**config.mk**
```make
export PLATFORM = asap7
export DESIGN_NAME = adsr_envelope
export DESIGN_NICKNAME = d
export VERILOG_FILES = /design/src/rtl/synth_pkg.sv /design/src/rtl/env_scaler.sv /design/src/rtl/adsr_envelope.sv
export SDC_FILE = /design/constraint.sdc
export NUM_CORES = 1
export LEC_CHECK = 0
export BUFFER_PORTS_ARGS = -buffer_cell BUFx2_ASAP7_75t_R
export CORE_MARGIN = 1
export CORE_UTILIZATION = 56
export CORNER = BC
export DETAILED_ROUTE_END_ITERATION = 12
export GPL_ROUTABILITY_DRIVEN = 1
export GPL_TIMING_DRIVEN = 1
export HOLD_SLACK_MARGIN = 12.0
export PLACE_DENSITY = 0.79
export SLEW_MARGIN = 5
export SYNTH_ARGS = -nofsm -noshare
export SYNTH_HDL_FRONTEND = slang
export SYNTH_SLANG_ARGS = --single-unit
```
**constraint.sdc**
```tcl
# times in ps, capacitances in fF
create_clock -name clk -period 545 [get_ports clk]
set_input_delay 109 -clock clk [delete_from_list [all_inputs] [get_ports clk]]
set_output_delay 109 -clock clk [all_outputs]
set_load 2 [all_outputs]
```
**src/rtl/synth_pkg.sv**
```systemverilog
// Shared types and constants for the synth voice path.
package synth_pkg;

   typedef enum logic [2:0] {
      IDLE    = 3'd0,
      ATTACK  = 3'd1,
      DECAY   = 3'd2,
      SUSTAIN = 3'd3,
      RELEASE = 3'd4
   } env_state_t;

   localparam int ENV_MAX = 255;
   localparam int FS_HZ   = 8000;

endpackage

```
**src/rtl/env_scaler.sv**
```systemverilog
// Registered sample-by-envelope multiply. Zero envelope gives silence, and full scale
// passes the sample through unchanged.
module env_scaler #(
   parameter int SAMPLE_W = 9,
   parameter int ENV_W    = 8
) (
   input  logic                clk,
   input  logic                reset,
   input  logic [SAMPLE_W-1:0] sample,
   input  logic [ENV_W-1:0]    env,
   output logic [SAMPLE_W-1:0] scaled
);

   localparam int PROD_W = SAMPLE_W + ENV_W + 1;

   logic [ENV_W:0]        env_p1_s;
   logic [PROD_W-1:0]     prod_s;
   logic [SAMPLE_W-1:0]   scaled_s;
   logic [SAMPLE_W-1:0]   scaled_r;

   // Multiply by env+1 so that env=ENV_MAX maps to a pure shift of the input.
   always_comb begin
      env_p1_s = {1'b0, env} + {{ENV_W{1'b0}}, 1'b1};
      prod_s   = {{(ENV_W + 1){1'b0}}, sample} * {{SAMPLE_W{1'b0}}, env_p1_s};
      if (env == {ENV_W{1'b0}}) begin
         scaled_s = {SAMPLE_W{1'b0}};
      end else begin
         scaled_s = SAMPLE_W'(prod_s >> ENV_W);
      end
   end

   // Output register, updated every clock.
   always_ff @(posedge clk or posedge reset) begin
      if (reset) begin
         scaled_r <= {SAMPLE_W{1'b0}};
      end else begin
         scaled_r <= scaled_s;
      end
   end

   assign scaled = scaled_r;

endmodule

```
**src/rtl/adsr_envelope.sv**
```systemverilog
// ADSR envelope generator stepping at the sample rate, scaling both sine half-waves.
// A retrigger restarts ATTACK from the current level so note changes do not click.
module adsr_envelope
   import synth_pkg::*;
#(
   parameter int SAMPLE_W      = 9,
   parameter int ENV_W         = 8,
   parameter int ATTACK_STEP   = 32,
   parameter int DECAY_STEP    = 8,
   parameter int SUSTAIN_LEVEL = 192,
   parameter int RELEASE_STEP  = 4
) (
   input  logic                clk,
   input  logic                reset,
   input  logic                fs_tick,
   input  logic                gate,
   input  logic                note_start,
   input  logic [SAMPLE_W-1:0] pos_in,
   input  logic [SAMPLE_W-1:0] neg_in,
   output logic [SAMPLE_W-1:0] pos_out,
   output logic [SAMPLE_W-1:0] neg_out,
   output logic [ENV_W-1:0]    env_level,
   output logic                active
);

   localparam int ENV_TOP = (1 << ENV_W) - 1;

   localparam logic [ENV_W:0]   attack_step_c  = (ENV_W + 1)'(ATTACK_STEP);
   localparam logic [ENV_W:0]   decay_step_c   = (ENV_W + 1)'(DECAY_STEP);
   localparam logic [ENV_W:0]   release_step_c = (ENV_W + 1)'(RELEASE_STEP);
   localparam logic [ENV_W-1:0] sustain_c      = ENV_W'(SUSTAIN_LEVEL);
   localparam logic [ENV_W-1:0] env_max_c      = {ENV_W{1'b1}};

   if (ATTACK_STEP < 1 || ATTACK_STEP > ENV_TOP ||
       DECAY_STEP < 1 || DECAY_STEP > ENV_TOP ||
       RELEASE_STEP < 1 || RELEASE_STEP > ENV_TOP ||
       SUSTAIN_LEVEL < 0 || SUSTAIN_LEVEL > ENV_TOP ||
       (ENV_W == 8 && ENV_TOP != ENV_MAX)) begin : g_bad_param
      $error("adsr_envelope: step/sustain parameter out of range");
   end

   env_state_t       state_r;
   env_state_t       next_state_s;
   logic [ENV_W-1:0] env_r;
   logic [ENV_W-1:0] next_env_s;
   logic             pend_r;
   logic             active_r;
   logic             retrig_s;
   logic [ENV_W:0]   sum_s;
   logic [ENV_W:0]   dec_s;
   logic [ENV_W:0]   rel_s;

   // Next-state and next-level decision, applied only on fs_tick.
   always_comb begin
      retrig_s     = pend_r | note_start;
      sum_s        = {1'b0, env_r} + attack_step_c;
      dec_s        = {1'b0, env_r} - decay_step_c;
      rel_s        = {1'b0, env_r} - release_step_c;
      next_state_s = state_r;
      next_env_s   = env_r;
      if (retrig_s) begin
         next_state_s = ATTACK;
      end else begin
         case (state_r)
            IDLE: begin
               if (gate) begin
                  next_state_s = ATTACK;
               end else begin
                  next_state_s = IDLE;
               end
            end
            ATTACK: begin
               if (!gate) begin
                  next_state_s = RELEASE;
               end else if (sum_s >= {1'b0, env_max_c}) begin
                  next_env_s   = env_max_c;
                  next_state_s = DECAY;
               end else begin
                  next_env_s   = sum_s[ENV_W-1:0];
               end
            end
            DECAY: begin
               // dec_s[ENV_W] is the borrow; any borrow clamps at the sustain level.
               if (!gate) begin
                  next_state_s = RELEASE;
               end else if (dec_s[ENV_W] || (dec_s[ENV_W-1:0] <= sustain_c)) begin
                  next_env_s   = sustain_c;
                  next_state_s = SUSTAIN;
               end else begin
                  next_env_s   = dec_s[ENV_W-1:0];
               end
            end
            SUSTAIN: begin
               if (!gate) begin
                  next_state_s = RELEASE;
               end else begin
                  next_state_s = SUSTAIN;
               end
            end
            RELEASE: begin
               if (gate) begin
                  next_state_s = ATTACK;
               end else if (rel_s[ENV_W] || (rel_s[ENV_W-1:0] == {ENV_W{1'b0}})) begin
                  next_env_s   = {ENV_W{1'b0}};
                  next_state_s = IDLE;
               end else begin
                  next_env_s   = rel_s[ENV_W-1:0];
               end
            end
            default: begin
               next_state_s = IDLE;
               next_env_s   = {ENV_W{1'b0}};
            end
         endcase
      end
   end

   // Envelope FSM, level, active flag and retrigger latch.
   always_ff @(posedge clk or posedge reset) begin
      if (reset) begin
         state_r  <= IDLE;
         env_r    <= {ENV_W{1'b0}};
         active_r <= 1'b0;
         pend_r   <= 1'b0;
      end else if (fs_tick) begin
         state_r  <= next_state_s;
         env_r    <= next_env_s;
         active_r <= (next_state_s != IDLE);
         pend_r   <= 1'b0;
      end else if (note_start) begin
         pend_r   <= 1'b1;
      end else begin
         pend_r   <= pend_r;
      end
   end

   env_scaler #(.SAMPLE_W(SAMPLE_W), .ENV_W(ENV_W)) u_pos_scaler (
      .clk    (clk),
      .reset  (reset),
      .sample (pos_in),
      .env    (env_r),
      .scaled (pos_out)
   );

   env_scaler #(.SAMPLE_W(SAMPLE_W), .ENV_W(ENV_W)) u_neg_scaler (
      .clk    (clk),
      .reset  (reset),
      .sample (neg_in),
      .env    (env_r),
      .scaled (neg_out)
   );

   assign env_level = env_r;
   assign active    = active_r;

endmodule
```
==> out/qor.txt, run 1 <==
R2R depth -> 19
Worst hold endpoint -> active
Avg Inst Size Synth -> 0.114 sq um
Yosys reg bits -> 30
R2r endpoint -> u_pos_scaler.scaled[6]
First DRT Iteration DRCs -> 172
First-pass GRT wire length -> 2.91 mm
I/O pin total -> 50
Gate Count Post-Synth -> 790
Grt ovf -> 0
Min-delay src -> active
Hold-fix buffers, CTS -> 0
Synthesized area -> 89.7 sq um
Antenna fix cells -> 0
Area leader, netlist -> FAx1
CTS tree -> done
Initial Utilization -> 57.4%
Root Driver -> BUFx4
Share of layout cells above drive strength 1 -> 40.2%
Outcome -> finished, final reports clean
Setup WS pre-CTS -> 2.64 ps
Largest net degree at the start of global routing -> 31
Hold path depth -> 3
Data arrival time of the critical path -> 561 ps
Final min period -> 532 ps
Routability cong. -> 0.602
Synth top area share -> 13.7%
Sink Count -> 30
Most frequent cells in the layout -> 143 x INVx1, 67 x AND3x1, 67 x BUFx3
Hold_ws -> 48.9 ps
Clock Latency Late Sink -> 43 ps
Main synth FF type -> DFFASRHQNx1
Max Buffers Root-to-Sink -> 2
GRT Util Overall -> 10.2%
Final ANT Viol Nets -> 0
Routed wl M4 -> 205 microns
Flop-to-flop setup slack -> 13 ps
Final setup vio count -> 0
Die Wd -> 14.7 microns
Core ar. -> 156 sq um
Port bufs -> 49
Rel. slew slack -> 40.1%
Per-cell routed wire length -> 1.76 microns
Clk pin slew, worst setup/hold paths -> 18 ps
Max Clock Skew -> 3.29 ps
Final slew viol count -> 0
H-tree depth -> 2
Die Y-Extent -> 14.7 microns
Setup Crit Path Kind -> reg2reg
Cell Rows -> 46
Worst Path Required -> 574 ps
Hold Path Class -> reg2reg
Vias in the first global route -> 6412
FFs w/ async S/R, synth -> 100%
Syn. warnings -> 1
WL M2 -> 618 microns
Post-DP HPWL -> 1.41 mm
M3 Wirelength -> 883 microns
Final Hold Vio Count -> 0
Die area -> 215 sq um
Max Cap Viol -> 0
Residual DRC -> 0
Worst-margin pin slew -> 192 ps
Nets -> 978
F_max -> 1.88 GHz
Setup WS post-layout -> 12.8 ps
Commonest non-fill, non-tap cell in the layout -> INVx1
Area growth from synthesis to layout -> 12.7%
Synth top area cells -> FAx1 14%, DFFASRHQNx1 13%, XNOR2x2 8.0%
WL final -> 1.74 mm
Seq/Total Area, Yosys -> 12.7%
Total vias in the final route -> 6908
CP Launch Type -> flip-flop
Worst Path Max Fanout -> 6
CTS buffer count -> 5
Highest routed metal layer -> M5
Detail-routed via count per cell -> 6.99
Setup crit end kind -> flip-flop
CP startpoint -> env_level[3]
Period Utilization, post-route -> 97.7%
R2r startpoint -> env_level[3]
Synth cell types -> 44
Drt pass-1 iters -> 4
[cells in the mapped netlist, types with 7 or more instances]
cell type	count
AO22x1	13
AO222x2	9
MAJx2	25
NOR2x1	20
AO21x1	48
AND3x1	67
AOI21x1	13
BUFx2	47
NAND2x1	33
XOR2x2	21
INVx1	143
DFFASRHQNx1	30
OR2x2	21
AND4x1	7
OR4x1	10
XNOR2x2	45
OA211x2	7
OR3x1	15
FAx1	60
OAI21x1	14
AND2x2	67
OA21x2	23
[area by class of cell]
cell class | count | area, sq um
Multi-Input combinational cell | 563 | 68.1
Fill cell | 855 | 55.2
Sequential cell | 30 | 11.4
Timing Repair Buffer | 122 | 10.3
Inverter | 143 | 6.25
Tap cell | 92 | 2.68
Tie cell | 30 | 1.31
Clock buffer | 7 | 0.919
Clock inverter | 1 | 0.0875
[routing by layer]
metal,up-vias,track usage (%)
M3,435,21.5
M5,0,1.69
M4,31,2.23
M1,2626,-
M2,3816,24.2
M7,-,0
M6,0,0
[sequential cells by signal (all words and copies together) (netlist names)]
name / cells
u_neg_scaler.scaled: 9
u_pos_scaler.scaled: 9
env_level: 7
pend_r: 1
active: 1
state_r: 3
[logic make-up (layout without fill, tap and decap cells)]
family | after synthesis | in the layout | share of synthesized area (%)
adder cells (fa/ha/maj) | 85 | 85 | 17.3
buffers and inverters | 196 | 273 | 11.5
AND/OR/NAND/NOR | 254 | 254 | 25.7
AO/OA/AOI/OAI | 152 | 152 | 19.8
XOR/XNOR | 72 | 72 | 13.0
other | 1 | 30 | 0.0488
flip-flops | 30 | 30 | 12.7
[worst max-delay path by stage]
stage / cells past startpoint / slack (ps) / to
after floorplan: 19 / 1 / u_pos_scaler.scaled[8]
after global placement: 20 / 4 / u_pos_scaler.scaled[8]
after detailed placement: 17 / 3 / u_pos_scaler.scaled[6]
after CTS: 19 / 1 / u_neg_scaler.scaled[8]
after global routing: 19 / -2 / u_pos_scaler.scaled[6]
final: 19 / 13 / u_pos_scaler.scaled[6]
[timing repair]
action,4_1_cts,5_1_grt
setup buffers,0,17
setup endpoints to repair,0,6
resized for setup,0,3
[through the flow]
step | instances | area, sq um | TNS [ps] | utilization (%)
final | 988 | 101 | 0 | 64.7
after global routing | 988 | 101 | -2.58 | 64.7
after CTS | 971 | 99.4 | 0 | 63.6
after detailed placement | 963 | 98.4 | 0 | 63.0
after global placement | 963 | 98.4 | 0 | 63.0
after floorplan | 819 | 91.2 | 0 | -
[critical path: stages, from the launching register on]
cell and delay (ps):
DFFASRHQNx1 47, OR5x2 52, NOR2x2 14, XNOR2x2 33
BUFx3 19, AO222x2 30, OA21x2 16, FAx1 28
INVx1 14, FAx1 47, INVx1 15, FAx1 43
BUFx3 19, XNOR2x2 28, OR3x1 20, OA21x2 22
OA21x2 19, OA21x2 17, OAI22x1 11, XNOR2x2 24
Power of run 1 is not shown: default switching activity piles up to over one toggle a cycle in this logic, so the estimate is an artifact.
==> inputs of run 2 (changes only) <==
- PLACE_DENSITY: 0.79 -> 0.8
==> out/qor.txt, run 2 (same netlist as run 1, synthesis figures left out) <==
Commonest non-fill, non-tap cell in the layout -> INVx1 (unchanged)
Final Hold Vio Count -> 0 (unchanged)
Final min period -> 534 ps (was 532 ps)
Max Clock Skew -> 2.56 ps (was 3.29 ps)
Cell Rows -> 46 (unchanged)
R2r startpoint -> env_level[4] (was env_level[3])
M3 Wirelength -> 898 microns (was 883 microns)
Max Buffers Root-to-Sink -> 2 (unchanged)
Worst Path Required -> 574 ps (about the same)
Worst-margin pin slew -> 194 ps (was 192 ps)
Clk pin slew, worst setup/hold paths -> 18 ps (about the same)
CP Launch Type -> flip-flop (unchanged)
RSZ-0062 raised after global routing -> yes
Detail-routed via count per cell -> 7.10 (was 6.99)
Final setup vio count -> 0 (unchanged)
Most frequent cells in the layout -> 143 x INVx1, 67 x AND3x1, 66 x AND2x2 (was 143 x INVx1, 67 x AND3x1, 67 x BUFx3)
Die Y-Extent -> 14.7 microns (unchanged)
Layout fillers -> 874 (was 855)
Routability cong. -> 0.605 (was 0.602)
Drt pass-1 iters -> 4 (unchanged)
Port bufs -> 49 (unchanged)
Routed wl M4 -> 220 microns (was 205 microns)
Outcome -> finished, final reports clean (unchanged)
WL final -> 1.78 mm (was 1.74 mm)
Area growth from synthesis to layout -> 12.6% (was 12.7%)
Initial Utilization -> 57.4% (unchanged)
First-pass GRT wire length -> 2.92 mm (was 2.91 mm)
Share of layout cells above drive strength 1 -> 40.1% (was 40.2%)
H-tree depth -> 2 (unchanged)
Rel. slew slack -> 39.5% (was 40.1%)
CP startpoint -> env_level[4] (was env_level[3])
Multi-input gate area -> 68.0 sq um (was 68.1 sq um)
Hold_ws -> 49.5 ps (was 48.9 ps)
Seq. cell area -> 11.4 sq um (unchanged)
Core ar. -> 156 sq um (unchanged)
F_max -> 1.87 GHz (was 1.88 GHz)
CTS buffer count -> 5 (unchanged)
GRT Util Overall -> 10.3% (was 10.2%)
Antenna fix cells -> 0 (unchanged)
WL M2 -> 627 microns (was 618 microns)
Die Wd -> 14.7 microns (unchanged)
First DRT Iteration DRCs -> 192 (was 172)
Non-Filler Instances -> 988 (unchanged)
Inst Count DP -> 957 (was 963)
Setup Crit Path Kind -> reg2reg (unchanged)
Grt ovf -> 0 (unchanged)
Die area -> 215 sq um (unchanged)
Largest net degree at the start of global routing -> 31 (unchanged)
Vias in the first global route -> 6293 (was 6412)
Clock Latency Late Sink -> 43 ps (about the same)
Final slew viol count -> 0 (unchanged)
Min-delay src -> pend_r (was active)
Per-cell routed wire length -> 1.80 microns (was 1.76 microns)
Period Utilization, post-route -> 97.9% (was 97.7%)
Post-DP HPWL -> 1.42 mm (was 1.41 mm)
Nets -> 978 (unchanged)
Residual DRC -> 0 (unchanged)
I/O pin total -> 50 (unchanged)
Worst Path Max Fanout -> 8 (was 6)
Final ANT Viol Nets -> 0 (unchanged)
Root Driver -> BUFx4 (unchanged)
Data arrival time of the critical path -> 563 ps (was 561 ps)
Hold Path Class -> reg2reg (unchanged)
CTS tree -> done (unchanged)
Max Cap Viol -> 0 (unchanged)
Setup crit end kind -> flip-flop (unchanged)
Total vias in the final route -> 7012 (was 6908)
Sink Count -> 30 (unchanged)
==> run 2: cell count changes in the layout (fill, tap and decap cells not counted) <==
| cell | delta |
|---|---|
| NAND2x1 | +1 |
| BUFx2 | +1 |
| BUFx6f | +1 |
| BUFx3 | -2 |
| NAND2x2 | -1 |
==> run 2: per-layer routing <==
| metal | vias up | part of all wire [%] | GRT usage [%] |
|---|---|---|---|
| M1 | 2628 | - | - |
| M2 | 3875 | 35 | 25.2 |
| M3 | 481 | 51 | 20.8 |
| M4 | 28 | 12 | 2.23 |
| M5 | 0 | 1.7 | 1.78 |
| M6 | 0 | 0 | 0 |
| M7 | - | 0 | 0 |
==> run 2: worst max-delay path: stages (launching register included) <==
cell and delay, ps:
DFFASRHQNx1 48, OR5x2 50, OR2x2 29, AND2x4 22, AO222x2 31, OA21x2 15, FAx1 29, INVx1 14
FAx1 31, INVx1 13, FAx1 48, BUFx3 19, OR2x2 16, OR5x1 25, AO32x1 27, AO21x1 20
OA21x2 22, AOI211x1 11, OR4x2 17, AOI211x1 15, OAI21x1 12
==> run 2: path summary, 6_finish.rpt <==
kind / end / slack [ps] / cells past startpoint
setup / recovery: u_pos_scaler.scaled[8] / 11 / 20
hold / removal: pend_r / 50 / 2
setup reg to reg: u_pos_scaler.scaled[8] / 11 / 20
hold reg to reg: pend_r / 50 / 2
max in group asynchronous: env_level[4] / 402 / 2
min in group asynchronous: u_neg_scaler.scaled[1] / 112 / 2
==> run 2: final cells by class <==
cell class                      instances  share of cell area (%)
Timing Repair Buffer                  122                    10.2
Clock buffer                            7                   0.909
Tie cell                               30                    1.30
Multi-Input combinational cell        563                    67.4
Inverter                              143                    6.19
Sequential cell                        30                    11.3
Tap cell                               92                    2.66
Clock inverter                          1                  0.0866
==> run 2: repair_timing <==
item | in CTS | in global routing
endpoints found under the setup margin | 1 | 6
pin swaps | 1 | 14
endpoints found under the hold margin | 0 | 0
cloned | 0 | 1
setup buffers | 0 | 22
resized for setup | 0 | 3
hold buffers | 0 | 0
==> run 2: stage by stage <==
stage	TNS (ps)	utilization (%)	setup slack (ps)	cell area [sq um]
3_5_place_dp	0	62.7	0.774	97.9
2_1_floorplan	0	-	1.38	91.2
3_3_place_gp	0	62.7	6.71	97.9
4_1_cts	0	63.3	0.0326	99.0
5_1_grt	-4.95	64.6	-4.47	101
6_report	0	64.6	11.4	101
Power of run 2 is left out for the same reason.
==> inputs of run 3 (changes only) <==
- clock period: 545 -> 450 ps (I/O delays scaled with it)
==> out/qor.txt, run 3 (same netlist as run 1, synthesis figures left out) <==
Total vias in the final route -> 7490 (was 7012)
WL final -> 1.89 mm (was 1.78 mm)
Port bufs -> 49 (unchanged)
Setup crit end kind -> flip-flop (unchanged)
Core ar. -> 156 sq um (unchanged)
Final min period -> 503 ps (was 534 ps)
Max Cap Viol -> 0 (unchanged)
Die Wd -> 14.7 microns (unchanged)
Worst Path Required -> 480 ps (was 574 ps)
Residual DRC -> 0 (unchanged)
Grt ovf -> 0 (unchanged)
Post-DP HPWL -> 1.54 mm (was 1.42 mm)
Area growth from synthesis to layout -> 24.8% (was 12.6%)
Final ANT Viol Nets -> 0 (unchanged)
Largest net degree at the start of global routing -> 31 (unchanged)
CP max stage delay -> 44 ps (was 50 ps)
M3 Wirelength -> 1.02 mm (was 898 microns)
CP Launch Type -> flip-flop (unchanged)
Final Hold Vio Count -> 0 (unchanged)
Final setup vio count -> 15 (was 0)
Sink Count -> 30 (unchanged)
First-pass GRT wire length -> 3.13 mm (was 2.92 mm)
Violated checks -> negative setup slack
Data arrival time of the critical path -> 533 ps (was 563 ps)
CTS buffer count -> 5 (unchanged)
Vias in the first global route -> 7044 (was 6293)
Root Driver -> BUFx4 (unchanged)
Cell Rows -> 46 (unchanged)
Crit-path slowest cell -> DFFASRHQNx1 (was OR5x2)
Final Instance Area -> 112 sq um (was 101 sq um)
Commonest non-fill, non-tap cell in the layout -> BUFx3 (was INVx1)
CTS tree -> done (unchanged)
Flop-to-flop setup slack -> -53 ps (was 11 ps)
Routability cong. -> 0.607 (was 0.605)
Detail-routed via count per cell -> 6.81 (was 7.10)
Final slew viol count -> 0 (unchanged)
Worst-margin pin slew -> 203 ps (was 194 ps)
F_max -> 1.99 GHz (was 1.87 GHz)
Per-cell routed wire length -> 1.72 microns (was 1.80 microns)
CP delay by family, top -> simple AND/OR/NAND/NOR gates (unchanged)
Clock Latency Late Sink -> 42 ps (was 43 ps)
Hold Path Class -> reg2reg (unchanged)
GRT Util Overall -> 11.0% (was 10.3%)
Crit path top cell by count -> FAx1 (unchanged)
Die area -> 215 sq um (unchanged)
I/O pin total -> 50 (unchanged)
RSZ-0062 raised after global routing -> yes (unchanged)
Routed wl M4 -> 219 microns (was 220 microns)
Setup WS post-layout -> -52.9 ps (was 11.4 ps)
Rel. slew slack -> 36.5% (was 39.5%)
H-tree depth -> 2 (unchanged)
Max Buffers Root-to-Sink -> 2 (unchanged)
Nets -> 1091 (was 978)
DP Area -> 108 sq um (was 97.9 sq um)
Worst Path Max Fanout -> 6 (was 8)
Bufs and invs on worst path -> 4 (was 3)
Most frequent cells in the layout -> 169 x BUFx3, 141 x INVx1, 67 x AND3x1 (was 143 x INVx1, 67 x AND3x1, 66 x AND2x2)
Setup Crit Path Kind -> reg2reg (unchanged)
Share of layout cells above drive strength 1 -> 47.2% (was 40.1%)
First DRT Iteration DRCs -> 214 (was 192)
Crit-path cells -> BUFx3 -> OR4x1 -> XNOR2x2 -> AND2x2 -> FAx1 -> BUFx3 -> XOR2x2 -> FAx1 -> INVx1 -> FAx1 -> INVx1 -> OAI21x1 -> OR2x2 -> OR5x1 -> AO32x1 -> AO21x1 -> OA21x2 -> AOI211x1 -> OR4x2 -> AOI211x1 -> OAI21x1 (was OR5x2 -> OR2x2 -> AND2x4 -> AO222x2 -> OA21x2 -> FAx1 -> INVx1 -> FAx1 -> INVx1 -> FAx1 -> BUFx3 -> OR2x2 -> OR5x1 -> AO32x1 -> AO21x1 -> OA21x2 -> AOI211x1 -> OR4x2 -> AOI211x1 -> OAI21x1)
Initial Utilization -> 57.4% (unchanged)
Max Clock Skew -> 2.06 ps (was 2.56 ps)
Drt pass-1 iters -> 4 (unchanged)
Outcome -> finished with violations (was finished, final reports clean)
Antenna fix cells -> 0 (unchanged)
Die Y-Extent -> 14.7 microns (unchanged)
Period Utilization, post-route -> 112% (was 97.9%)
WL M2 -> 607 microns (was 627 microns)
Clk pin slew, worst setup/hold paths -> 15 ps (was 18 ps)
-- run 3: changes by cell type in the layout (fill, tap and decap cells not counted), sizes merged --
cell / change
INV: -1
BUF: +113
-- run 3: per-layer routing --
| layer | global-route usage (%) | share of wire [%] | up-vias |
|---|---|---|---|
| M1 | - | - | 2851 |
| M2 | 24.2 | 32 | 4101 |
| M3 | 24.1 | 54 | 487 |
| M4 | 2.59 | 12 | 51 |
| M5 | 2.23 | 2.4 | 0 |
| M6 | 0 | 0 | 0 |
| M7 | 0 | 0 | - |
-- run 3: final timing paths --
kind,from,to,cells past startpoint
worst max-delay path,env_level[0],u_pos_scaler.scaled[8],21
worst min-delay path,active,active,3
worst max register to register,env_level[0],u_pos_scaler.scaled[8],21
worst min register to register,active,active,3
max in group asynchronous,reset,state_r[0],2
min in group asynchronous,reset,u_neg_scaler.scaled[3],2
-- run 3: worst min-delay path, cell delays in order (launching register included) --
cell and delay, ps:
DFFASRHQNx1 39, INVx1 9, OAI22x1 9, NAND2x1 6
-- run 3: cell type report --
type | count | area [sq um]
multi-input combinational | 563 | 68.6
fill | 791 | 44.3
timing repair buffer | 235 | 20.7
sequential | 30 | 11.4
inverter | 143 | 6.28
tap | 92 | 2.68
tie | 30 | 1.31
clock buffer | 7 | 0.977
-- run 3: through the flow --
step	setup slack [ps]	cells	TNS, ps	util (%)	hold WS, ps
after CTS	-50.7	1094	-392	71.1	49.7
after floorplan	-90.9	819	-753	-	47.3
after global placement	-55.0	1073	-515	69.3	48.5
after global routing	-70.6	1100	-692	71.6	51.5
final	-52.9	1100	-450	71.6	49.5
after detailed placement	-60.6	1073	-594	69.3	49.1
-- run 3: timing repair --
item,in CTS,in global routing
endpoints found under the setup margin,16,16
pin swaps,31,29
hold buffers,0,0
setup buffers,14,7
gates resized for setup,17,7
Power of run 3 is left out for the same reason.
